### config.mk
export PLATFORM = ihp-sg13g2
export DESIGN_NAME = adder_controller_flat
export DESIGN_NICKNAME = d
export VERILOG_FILES = /design/src/rtl/adder_controller_if.sv /design/src/rtl/adder_controller.sv /design/src/flat_wrapper.sv
export SDC_FILE = /design/constraint.sdc
export NUM_CORES = 1
export LEC_CHECK = 0
export BUFFER_PORTS_ARGS = -buffer_cell sg13g2_buf_1
export CORE_MARGIN = 24
export CORE_UTILIZATION = 60
export DETAILED_ROUTE_END_ITERATION = 16
export GPL_TIMING_DRIVEN = 0
export PLACE_DENSITY = 0.81
export SLEW_MARGIN = 15
export SYNTH_ARGS = -nofsm -noshare
export SYNTH_HDL_FRONTEND = slang
export SYNTH_SLANG_ARGS = --single-unit
### constraint.sdc
create_clock -name clk -period 1.85 [get_ports clk]
set_input_delay 0.185 -clock clk [delete_from_list [all_inputs] [get_ports clk]]
set_output_delay 0.185 -clock clk [all_outputs]
set_load 0.05 [all_outputs]
### src/rtl/adder_controller_if.sv
// Keypad key stream and adder operand/handshake bus shared by adder_controller and its peers.
interface adder_controller_if;
   logic        key_valid;
   logic [3:0]  key_code;
   logic [11:0] number1;
   logic [11:0] number2;
   logic        add_enable;
   logic [11:0] sum_result;
   logic        sum_state;

   modport master (
      input  key_valid, key_code, sum_result, sum_state,
      output number1, number2, add_enable
   );

   modport slave (
      output key_valid, key_code, sum_result, sum_state,
      input  number1, number2, add_enable
   );
endinterface

### src/rtl/adder_controller.sv
// Keypad-driven operand builder and adder sequencer with timeout on the adder done strobe.
// Optional running-total chaining ('+' in DONE) is enabled by defining ADDER_CTRL_CHAIN_EN.
//
// state     | meaning
// ENTER_A   | accumulating digits of operand A
// ENTER_B   | accumulating digits of operand B
// ADD       | one-cycle adder enable pulse
// WAIT      | waiting for sum_state, timeout counter running
// DONE      | result (or error) held for display
module adder_controller #(
   parameter int unsigned TIMEOUT_CYCLES = 8
) (
   input  logic              clk,
   input  logic              reset,
   adder_controller_if.master bus,
   output logic [11:0]       result,
   output logic              result_valid,
   output logic              error,
   output logic              busy,
   output logic              entry_sel,
   output logic [1:0]        digit_count
);

   typedef enum logic [2:0] {
      S_ENTER_A,
      S_ENTER_B,
      S_ADD,
      S_WAIT,
      S_DONE
   } state_t;

   localparam logic [7:0] TMR_LOAD = 8'(TIMEOUT_CYCLES - 1);

   state_t      state_q, state_d;
   logic [11:0] num1_q, num1_d;
   logic [11:0] num2_q, num2_d;
   logic [11:0] result_q, result_d;
   logic        valid_q, valid_d;
   logic        error_q, error_d;
   logic [1:0]  dcnt_q, dcnt_d;
   logic [7:0]  tmr_q, tmr_d;

   logic        is_digit, is_plus, is_eq, is_clr;
   logic [11:0] digit_ext;

   always_ff @(posedge clk or negedge reset) begin
      if (!reset) begin
         state_q  <= S_ENTER_A;
         num1_q   <= '0;
         num2_q   <= '0;
         result_q <= '0;
         valid_q  <= 1'b0;
         error_q  <= 1'b0;
         dcnt_q   <= '0;
         tmr_q    <= '0;
      end else begin
         state_q  <= state_d;
         num1_q   <= num1_d;
         num2_q   <= num2_d;
         result_q <= result_d;
         valid_q  <= valid_d;
         error_q  <= error_d;
         dcnt_q   <= dcnt_d;
         tmr_q    <= tmr_d;
      end
   end

   always_comb begin
      state_d   = state_q;
      num1_d    = num1_q;
      num2_d    = num2_q;
      result_d  = result_q;
      valid_d   = valid_q;
      error_d   = error_q;
      dcnt_d    = dcnt_q;
      tmr_d     = tmr_q;

      is_digit  = bus.key_valid && (bus.key_code <= 4'd9);
      is_plus   = bus.key_valid && (bus.key_code == 4'hA);
      is_eq     = bus.key_valid && (bus.key_code == 4'hB);
      is_clr    = bus.key_valid && (bus.key_code == 4'hC);
      digit_ext = {8'd0, bus.key_code};

      case (state_q)
         S_ENTER_A: begin
            if (is_digit && dcnt_q != 2'd3) begin
               num1_d = num1_q * 12'd10 + digit_ext;
               dcnt_d = dcnt_q + 2'd1;
            end else if (is_plus) begin
               state_d = S_ENTER_B;
               dcnt_d  = '0;
            end
         end
         S_ENTER_B: begin
            if (is_digit && dcnt_q != 2'd3) begin
               num2_d = num2_q * 12'd10 + digit_ext;
               dcnt_d = dcnt_q + 2'd1;
            end else if (is_eq) begin
               state_d = S_ADD;
            end
         end
         S_ADD: begin
            state_d = S_WAIT;
            tmr_d   = TMR_LOAD;
         end
         S_WAIT: begin
            // The done strobe wins over a timeout landing on the same edge.
            if (bus.sum_state) begin
               result_d = bus.sum_result;
               valid_d  = 1'b1;
               state_d  = S_DONE;
            end else if (tmr_q == 8'd0) begin
               error_d  = 1'b1;
               result_d = '0;
               state_d  = S_DONE;
            end else begin
               tmr_d = tmr_q - 8'd1;
            end
         end
         S_DONE: begin
            if (is_digit) begin
               num1_d  = digit_ext;
               num2_d  = '0;
               valid_d = 1'b0;
               error_d = 1'b0;
               dcnt_d  = 2'd1;
               state_d = S_ENTER_A;
            end
`ifdef ADDER_CTRL_CHAIN_EN
            else if (is_plus && !error_q) begin
               num1_d  = result_q;
               num2_d  = '0;
               valid_d = 1'b0;
               dcnt_d  = '0;
               state_d = S_ENTER_B;
            end
`endif
         end
         default: state_d = S_ENTER_A;
      endcase

      if (is_clr) begin
         num1_d   = '0;
         num2_d   = '0;
         result_d = '0;
         valid_d  = 1'b0;
         error_d  = 1'b0;
         dcnt_d   = '0;
         state_d  = S_ENTER_A;
      end
   end

   assign bus.number1    = num1_q;
   assign bus.number2    = num2_q;
   assign bus.add_enable = (state_q == S_ADD);
   assign result         = result_q;
   assign result_valid   = valid_q;
   assign error          = error_q;
   assign busy           = (state_q == S_ADD) || (state_q == S_WAIT);
   assign entry_sel      = (state_q == S_ENTER_B);
   assign digit_count    = dcnt_q;

endmodule

### src/flat_wrapper.sv
// flat-port wrapper written by rule: the top's interface ports become plain ports
module adder_controller_flat 
#(
   parameter int unsigned TIMEOUT_CYCLES = 8
)
  (clk, reset, result, result_valid, error, busy, entry_sel, digit_count, bus_key_valid, bus_key_code, bus_sum_result, bus_sum_state, bus_number1, bus_number2, bus_add_enable);
  adder_controller_if bus_i ();
  input  logic clk;
  input  logic reset;
  output logic [11:0] result;
  output logic result_valid;
  output logic error;
  output logic busy;
  output logic entry_sel;
  output logic [1:0] digit_count;
  input wire logic [$bits(bus_i.key_valid)-1:0] bus_key_valid;
  input wire logic [$bits(bus_i.key_code)-1:0] bus_key_code;
  input wire logic [$bits(bus_i.sum_result)-1:0] bus_sum_result;
  input wire logic [$bits(bus_i.sum_state)-1:0] bus_sum_state;
  output wire logic [$bits(bus_i.number1)-1:0] bus_number1;
  output wire logic [$bits(bus_i.number2)-1:0] bus_number2;
  output wire logic [$bits(bus_i.add_enable)-1:0] bus_add_enable;
  assign bus_i.key_valid = bus_key_valid;
  assign bus_i.key_code = bus_key_code;
  assign bus_i.sum_result = bus_sum_result;
  assign bus_i.sum_state = bus_sum_state;
  assign bus_number1 = bus_i.number1;
  assign bus_number2 = bus_i.number2;
  assign bus_add_enable = bus_i.add_enable;
  adder_controller #(.TIMEOUT_CYCLES(TIMEOUT_CYCLES)) u_core (.clk(clk), .reset(reset), .bus(bus_i), .result(result), .result_valid(result_valid), .error(error), .busy(busy), .entry_sel(entry_sel), .digit_count(digit_count));
endmodule
# [Word-level counts from Yosys, hierarchy flattened]
# Index checks and enable logic that the tools add are counted.
[word_totals] latchBits=0 reg_bits=51 out_inout_bits=43 mem_bits_rw=0 input_bits=20 wordCells=98 rom_bits=0 memories=0
[op_classes] eq_ne=22 n_reduce_logical=23 bitwise=0 div=0 shifts=0 n_mul=2 n_addsub=4 order_cmp=1 muxes=38
[op_table] operator="12-bit 2-to-1 mux" n=10
[op_table] operator="12-bit case mux with 2 select lines" n=2
[op_table] operator="12-bit by 4-bit adder with 12-bit output" n=2
[op_table] operator="12-bit by 3-bit multiplier with 11-bit output (second input constant)" n=2
[op_table] operator="3-bit 2-to-1 mux" n=8
[op_table] operator="3-bit by 1-bit inequality test with 1-bit output (second input constant)" n=6
[op_table] operator="8-bit 2-to-1 mux" n=2
[op_table] operator="8-bit case mux with 2 select lines" n=1
[op_table] operator="3-bit case mux with 5 select lines" n=1
[op_table] operator="4-bit == test (second input constant)" n=3
[op_table] operator="3-bit by 2-bit inequality test with 1-bit output (second input constant)" n=4
[op_table] operator="3-bit AND reduction" n=4
[op_table] operator="3-bit nonzero test" n=4
[op_table] operator="2-bit 2-to-1 mux" n=5
[op_table] operator="8-bit logical NOT" n=1
[op_table] operator="4-bit AND reduction" n=2
[op_table] operator="8-bit by 1-bit subtractor with 8-bit output (second input constant)" n=1
[op_table] operator="3-bit by 2-bit == test with 1-bit output (second input constant)" n=2
[op_table] operator="1-bit 2-to-1 mux" n=6
[op_table] operator="2-bit inequality test (second input constant)" n=3
[op_table] operator="2-bit case mux with 3 select lines" n=1
[op_table] operator="6-bit AND reduction" n=1
[op_table] operator="1-bit logical AND" n=5
[op_table] operator="4-bit less-or-equal comparator (second input constant)" n=1
[op_table] operator="other kinds (11)" n=13

# [Depth between registers and ports, before layout]
[depth] depth_word=6 depth_mapped=11 ltp_nobuf=9

# [Worst setup path before layout]
# OpenSTA, ideal clock, no wires.
[synth_path] path_type="register to register" startpoint="register u_core.num2_q[3], in the netlist u_core.bus.number2[3]" endpoint="register u_core.num2_q[11], in the netlist u_core.bus.number2[11]" synth_period_minus_slack_ps=1678 setup_ps=128 n_path_buf=1 setup_slack_ps=172 path_stages_with_launch=11 required_ps=1722 t_arrival_ps=1551 cell_sequence="dfrbpq_1 buf_8 xor2_1 and2_1 a21o_1 a21oi_2 a221oi_1 xor2_1 nand4_1 xnor2_1 o21ai_1"
[synth_via] elab_chain_cells=5
[synth_rtl] element="from (decl)" line_no="adder_controller.sv:36" source="logic [11:0] num2_q, num2_d;"
[synth_rtl] element="from (signal assigned)" line_no="adder_controller.sv:59" source="num2_q <= num2_d;"
[synth_rtl] element="12-bit by 3-bit multiplier with 11-bit output" line_no="adder_controller.sv:96" source="num2_d = num2_q * 12'd10 + digit_ext;"
[synth_rtl] element="12-bit by 4-bit adder with 12-bit output" line_no="adder_controller.sv:96"
[synth_rtl] element="12-bit 2-to-1 mux" line_no="adder_controller.sv:95" source="if (is_digit && dcnt_q != 2'd3) begin"
[synth_rtl] element="12-bit case mux with 2 select lines" line_no="adder_controller.sv:84" source="case (state_q)"
[synth_rtl] element="12-bit 2-to-1 mux" line_no="adder_controller.sv:142" source="if (is_clr) begin"
# Every way passes these cells. The select of a mux whose other input is x is not followed.
# A chain may end at the register's enable or synchronous reset.

# [Worst setup path after layout]
[layout_path] startpoint="register u_core.num2_q[0], in the netlist u_core.bus.number2[0]" endpoint="register u_core.num2_q[10], in the netlist u_core.bus.number2[10]"
# Same word-level chain as after synthesis.

==> out/qor.yml <==
run_status:
  status: "complete, no violations"
worst_setup_path:
  worstSetupPathType: "reg -> reg"
  reg2reg_slack_ps: 80
  r2r_end: "u_core.bus.number2[10]$_DFFE_PN0P_"
  cp_num_buf_inv: 4
  cp_data_arrival_time_ps: 1880
  timing.critical_path.mode_cell: "o21ai_1"
  worstPathMaxFanout: 8
  crit_chain: "buf_8 -> buf_4 -> buf_4 -> o21ai_1 -> a21oi_1 -> o21ai_1 -> a21o_1 -> nand3_1 -> nor3_2 -> buf_1 -> nand3_1 -> xor2_1 -> o21ai_1"
  end_kind: "flip-flop"
  r2r-start: "u_core.bus.number2[0]$_DFFE_PN0P_"
  critPathSlowestCell: "dfrbpq_1"
  crit_path_start_kind: "flip-flop"
  path_delay_family: "compound AO/OA/AOI/OAI gates"
  critPathLaunch: "u_core.bus.number2[0]$_DFFE_PN0P_"
  crit_end: "u_core.bus.number2[10]$_DFFE_PN0P_"
  required_ps: 1960
  max_stage_delay_ps: 200
  critical_path_depth: 13
  ff2ff_path_depth: 13
die:
  die_h_um: 162
  dieWidth_um: 162
  die_area_um2: 26200
  start_util_pct: 62.5
  tapCellCount: 0
  core_area_um2: 12400
  rows: 29
  pin_count: 63
route:
  ant_nets: 0
  wl_metal2_um: 8950
  wl_per_cell_um: 24.8
  vias: 4772
  drtPass1Iterations: 5
  drt_wl_total_um: 17900
  routed_via_density: 6.62
  route.metal4.wl_um: 1550
  wl_metal3_um: 7300
  drcViolationCount: 0
  drtIter0Drc: 484
sta:
  period_share_pct: 95.7
  tightest_slew_ps: 325
  max_freq_mhz: 565
  clock_skew_ps: 11.8
  max_slew_margin_pct: 87.0
  rsz0062_at_grt: "true"
  hold_violations: 0
  slew_viol_final: 0
  setup_viol: 0
  drv_fanout: 0
  period_minus_slack_ps: 1770
place:
  dp_cells: 689
  post_dp_cell_area_um2: 8500
  gp_congestion: 0.506
  io_buffers: 61
  hpwl_um: 13900
clock_network:
  htreeDepth: 3
  cts_root_buf: "buf_4"
  cts_tree: "done"
  clk_pin_slew_ps: 60
  cts_buffers: 9
  cts_hold_buf: 0
  cts.path.max_buffers: 2
  insertion_delay_ps: 250
  cts_num_sinks: 51
logic_synthesis:
  syn_area_um2: 7760
  synth-seq-cells: 51
  ys.flop_type: "dfrbpq_1"
  yosysSeqAreaShare_pct: 32.2
  yosysMostFrequentCell: "o21ai_1"
  syn_nets: 607
  synth_top_area_cell: "dfrbpq_1"
  synth_cell_type_count: 33
  synth_top_area_share_pct: 32.2
  avgSynthCellArea_um2: 13.2
  synth_common_cells: "o21ai_1, nand2_1, dfrbpq_1"
  synthTopCellsByArea: "dfrbpq_1, o21ai_1, nand2_1"
  netlist_instances: 587
  yosysWarnings: 1
power_and_ir_drop:
  p_switching_mw: 3.12
  peakVddDrop_mv: 10.4
  p_per_area_nw_per_um2: 789
  clkPwrFrac_pct: 6.6
  power_leakage_nw: 271
  p_comb_share_pct: 61.3
  pwr-share-seq_pct: 32.1
  p_int_mw: 3.92
  switching_share_pct: 44.3
global_route:
  grt_pass1_vias: 4539
  antenna_found_initial: 0
  grt_pass1_wl_um: 28300
  grt-ovfl-total: 0
  grt_max_degree: 9
  grt_use_total_pct: 9.17
cells_and_area:
  final_area_um2: 8910
  antenna-diode-count: 0
  stdcell_count: 721
  drive_gt1_share_pct: 11.1
  syn2layout_area_growth_pct: 14.8
  multi_input_area_um2: 4430
  layout.nets: 738
  postLayoutCoreUtil_pct: 71.8
  fill_cells: 618
  regArea_um2: 2500
flow_run:
  drv_cap: 0
hold_path:
  min_path_type: "in -> reg"
==> cells by family after synthesis <==
family / share of synthesized area (%)
mux: 1.17
xor+xnor: 8.79
buf+inv: 11.2
flops: 32.2
simple gates: 25.0
compound gates: 21.7
==> how the worst min path moves through the flow <==
| stage | startpoint | to | depth (start not counted) | slack, ps |
|---|---|---|---|---|
| after floorplan | u_core.tmr_q[7]$_DFFE_PN0P_ | u_core.tmr_q[7]$_DFFE_PN0P_ | 1 | 270 |
| after global placement | u_core.bus.number1[11]$_DFFE_PN0P_ | u_core.bus.number1[11]$_DFFE_PN0P_ | 2 | 270 |
| after detailed placement | u_core.bus.number1[11]$_DFFE_PN0P_ | u_core.bus.number1[11]$_DFFE_PN0P_ | 2 | 280 |
| after CTS | bus_sum_result[10] | u_core.result[10]$_DFFE_PN0P_ | 3 | 100 |
| after global routing | bus_sum_result[3] | u_core.result[3]$_DFFE_PN0P_ | 3 | 90 |
| final | bus_sum_result[10] | u_core.result[10]$_DFFE_PN0P_ | 3 | 120 |
==> power by group through the flow <==
stage / Clock (mW) / Sequential, mW / Combinational (mW)
final: 0.465 / 2.26 / 4.31
after detailed placement: 0 / 2.27 / 4.06
after global routing: 0.516 / 2.29 / 4.68
after floorplan: 0 / 2.81 / 2.58
after global placement: 0 / 2.25 / 3.82
after CTS: 0.471 / 2.25 / 4.14
==> state kept, by name (all words and copies together) (netlist names) <==
name	cells
u_core.digit_count	2
u_core.state_q	3
u_core.bus.number2	12
u_core.result_valid	1
u_core.result	12
u_core.tmr_q	8
u_core.error	1
u_core.bus.number1	12
==> per-layer routing <==
| metal | global-route usage [%] | vias to the layer above | share of wire (%) |
|---|---|---|---|
| Metal1 | - | 2302 | - |
| Metal2 | 23.9 | 2160 | 50 |
| Metal3 | 13.4 | 299 | 41 |
| Metal4 | 0.658 | 11 | 8.7 |
| Metal5 | 0 | - | 0.48 |
==> cell type report <==
cell class                 count  area share [%]
multi-input combinational    443            49.7
sequential                    51            28.1
timing repair buffer         120            10.6
buffer                        54            7.43
inverter                      39            2.42
clock buffer                   9            1.47
clock inverter                 5           0.305
==> cell usage in the layout (no fill, tap or decap) <==
cell and n:
nor2b_1 5, nand2b_1 18, and4_1 1, nor3_2 2, nor4_1 7, dfrbpq_2 3, and2_2 2, nand2b_2 2
and3_1 4, or3_1 1, a221oi_1 9, or2_1 9, nand4_1 5, a21o_1 16, nand2_1 70, buf_1 125
dfrbpq_1 48, xnor2_1 32, xor2_1 15, inv_2 2, inv_1 42, mux2_1 5, nor3_1 18, and2_1 11
a21oi_2 2, buf_4 26, nand3_1 27, buf_8 11, o21ai_1 74, nor2_2 3, nor4_2 1, a21o_2 2
nor2_1 31, buf_2 21, nor2b_2 3, a21oi_1 38, a22oi_1 26, nand3b_1 4
==> worst min-delay path: cells and delay by family <==
family	cells	cell delay [ps]
buf+inv	2	80
compound gates	1	60
==> through the flow <==
stage | hold slack [ps] | worst slack [ps] | setup TNS (ps) | power, mW
finish | 119 | 80.0 | 0 | 7.03
global route | 90.0 | -37.7 | -61.4 | 7.49
CTS | 104 | 7.92 | 0 | 6.85
detailed placement | 282 | -150 | -1010 | 6.33
global placement | 271 | 157 | 0 | 6.08
floorplan | 266 | 172 | 0 | 5.39
==> timing repair <==
action	4_1_cts	5_1_grt
pin swaps	4	21
setup buffers	5	13
endpoints found under the setup margin	3	18
resized for setup	5	32
(Power assumes the default switching activity.)
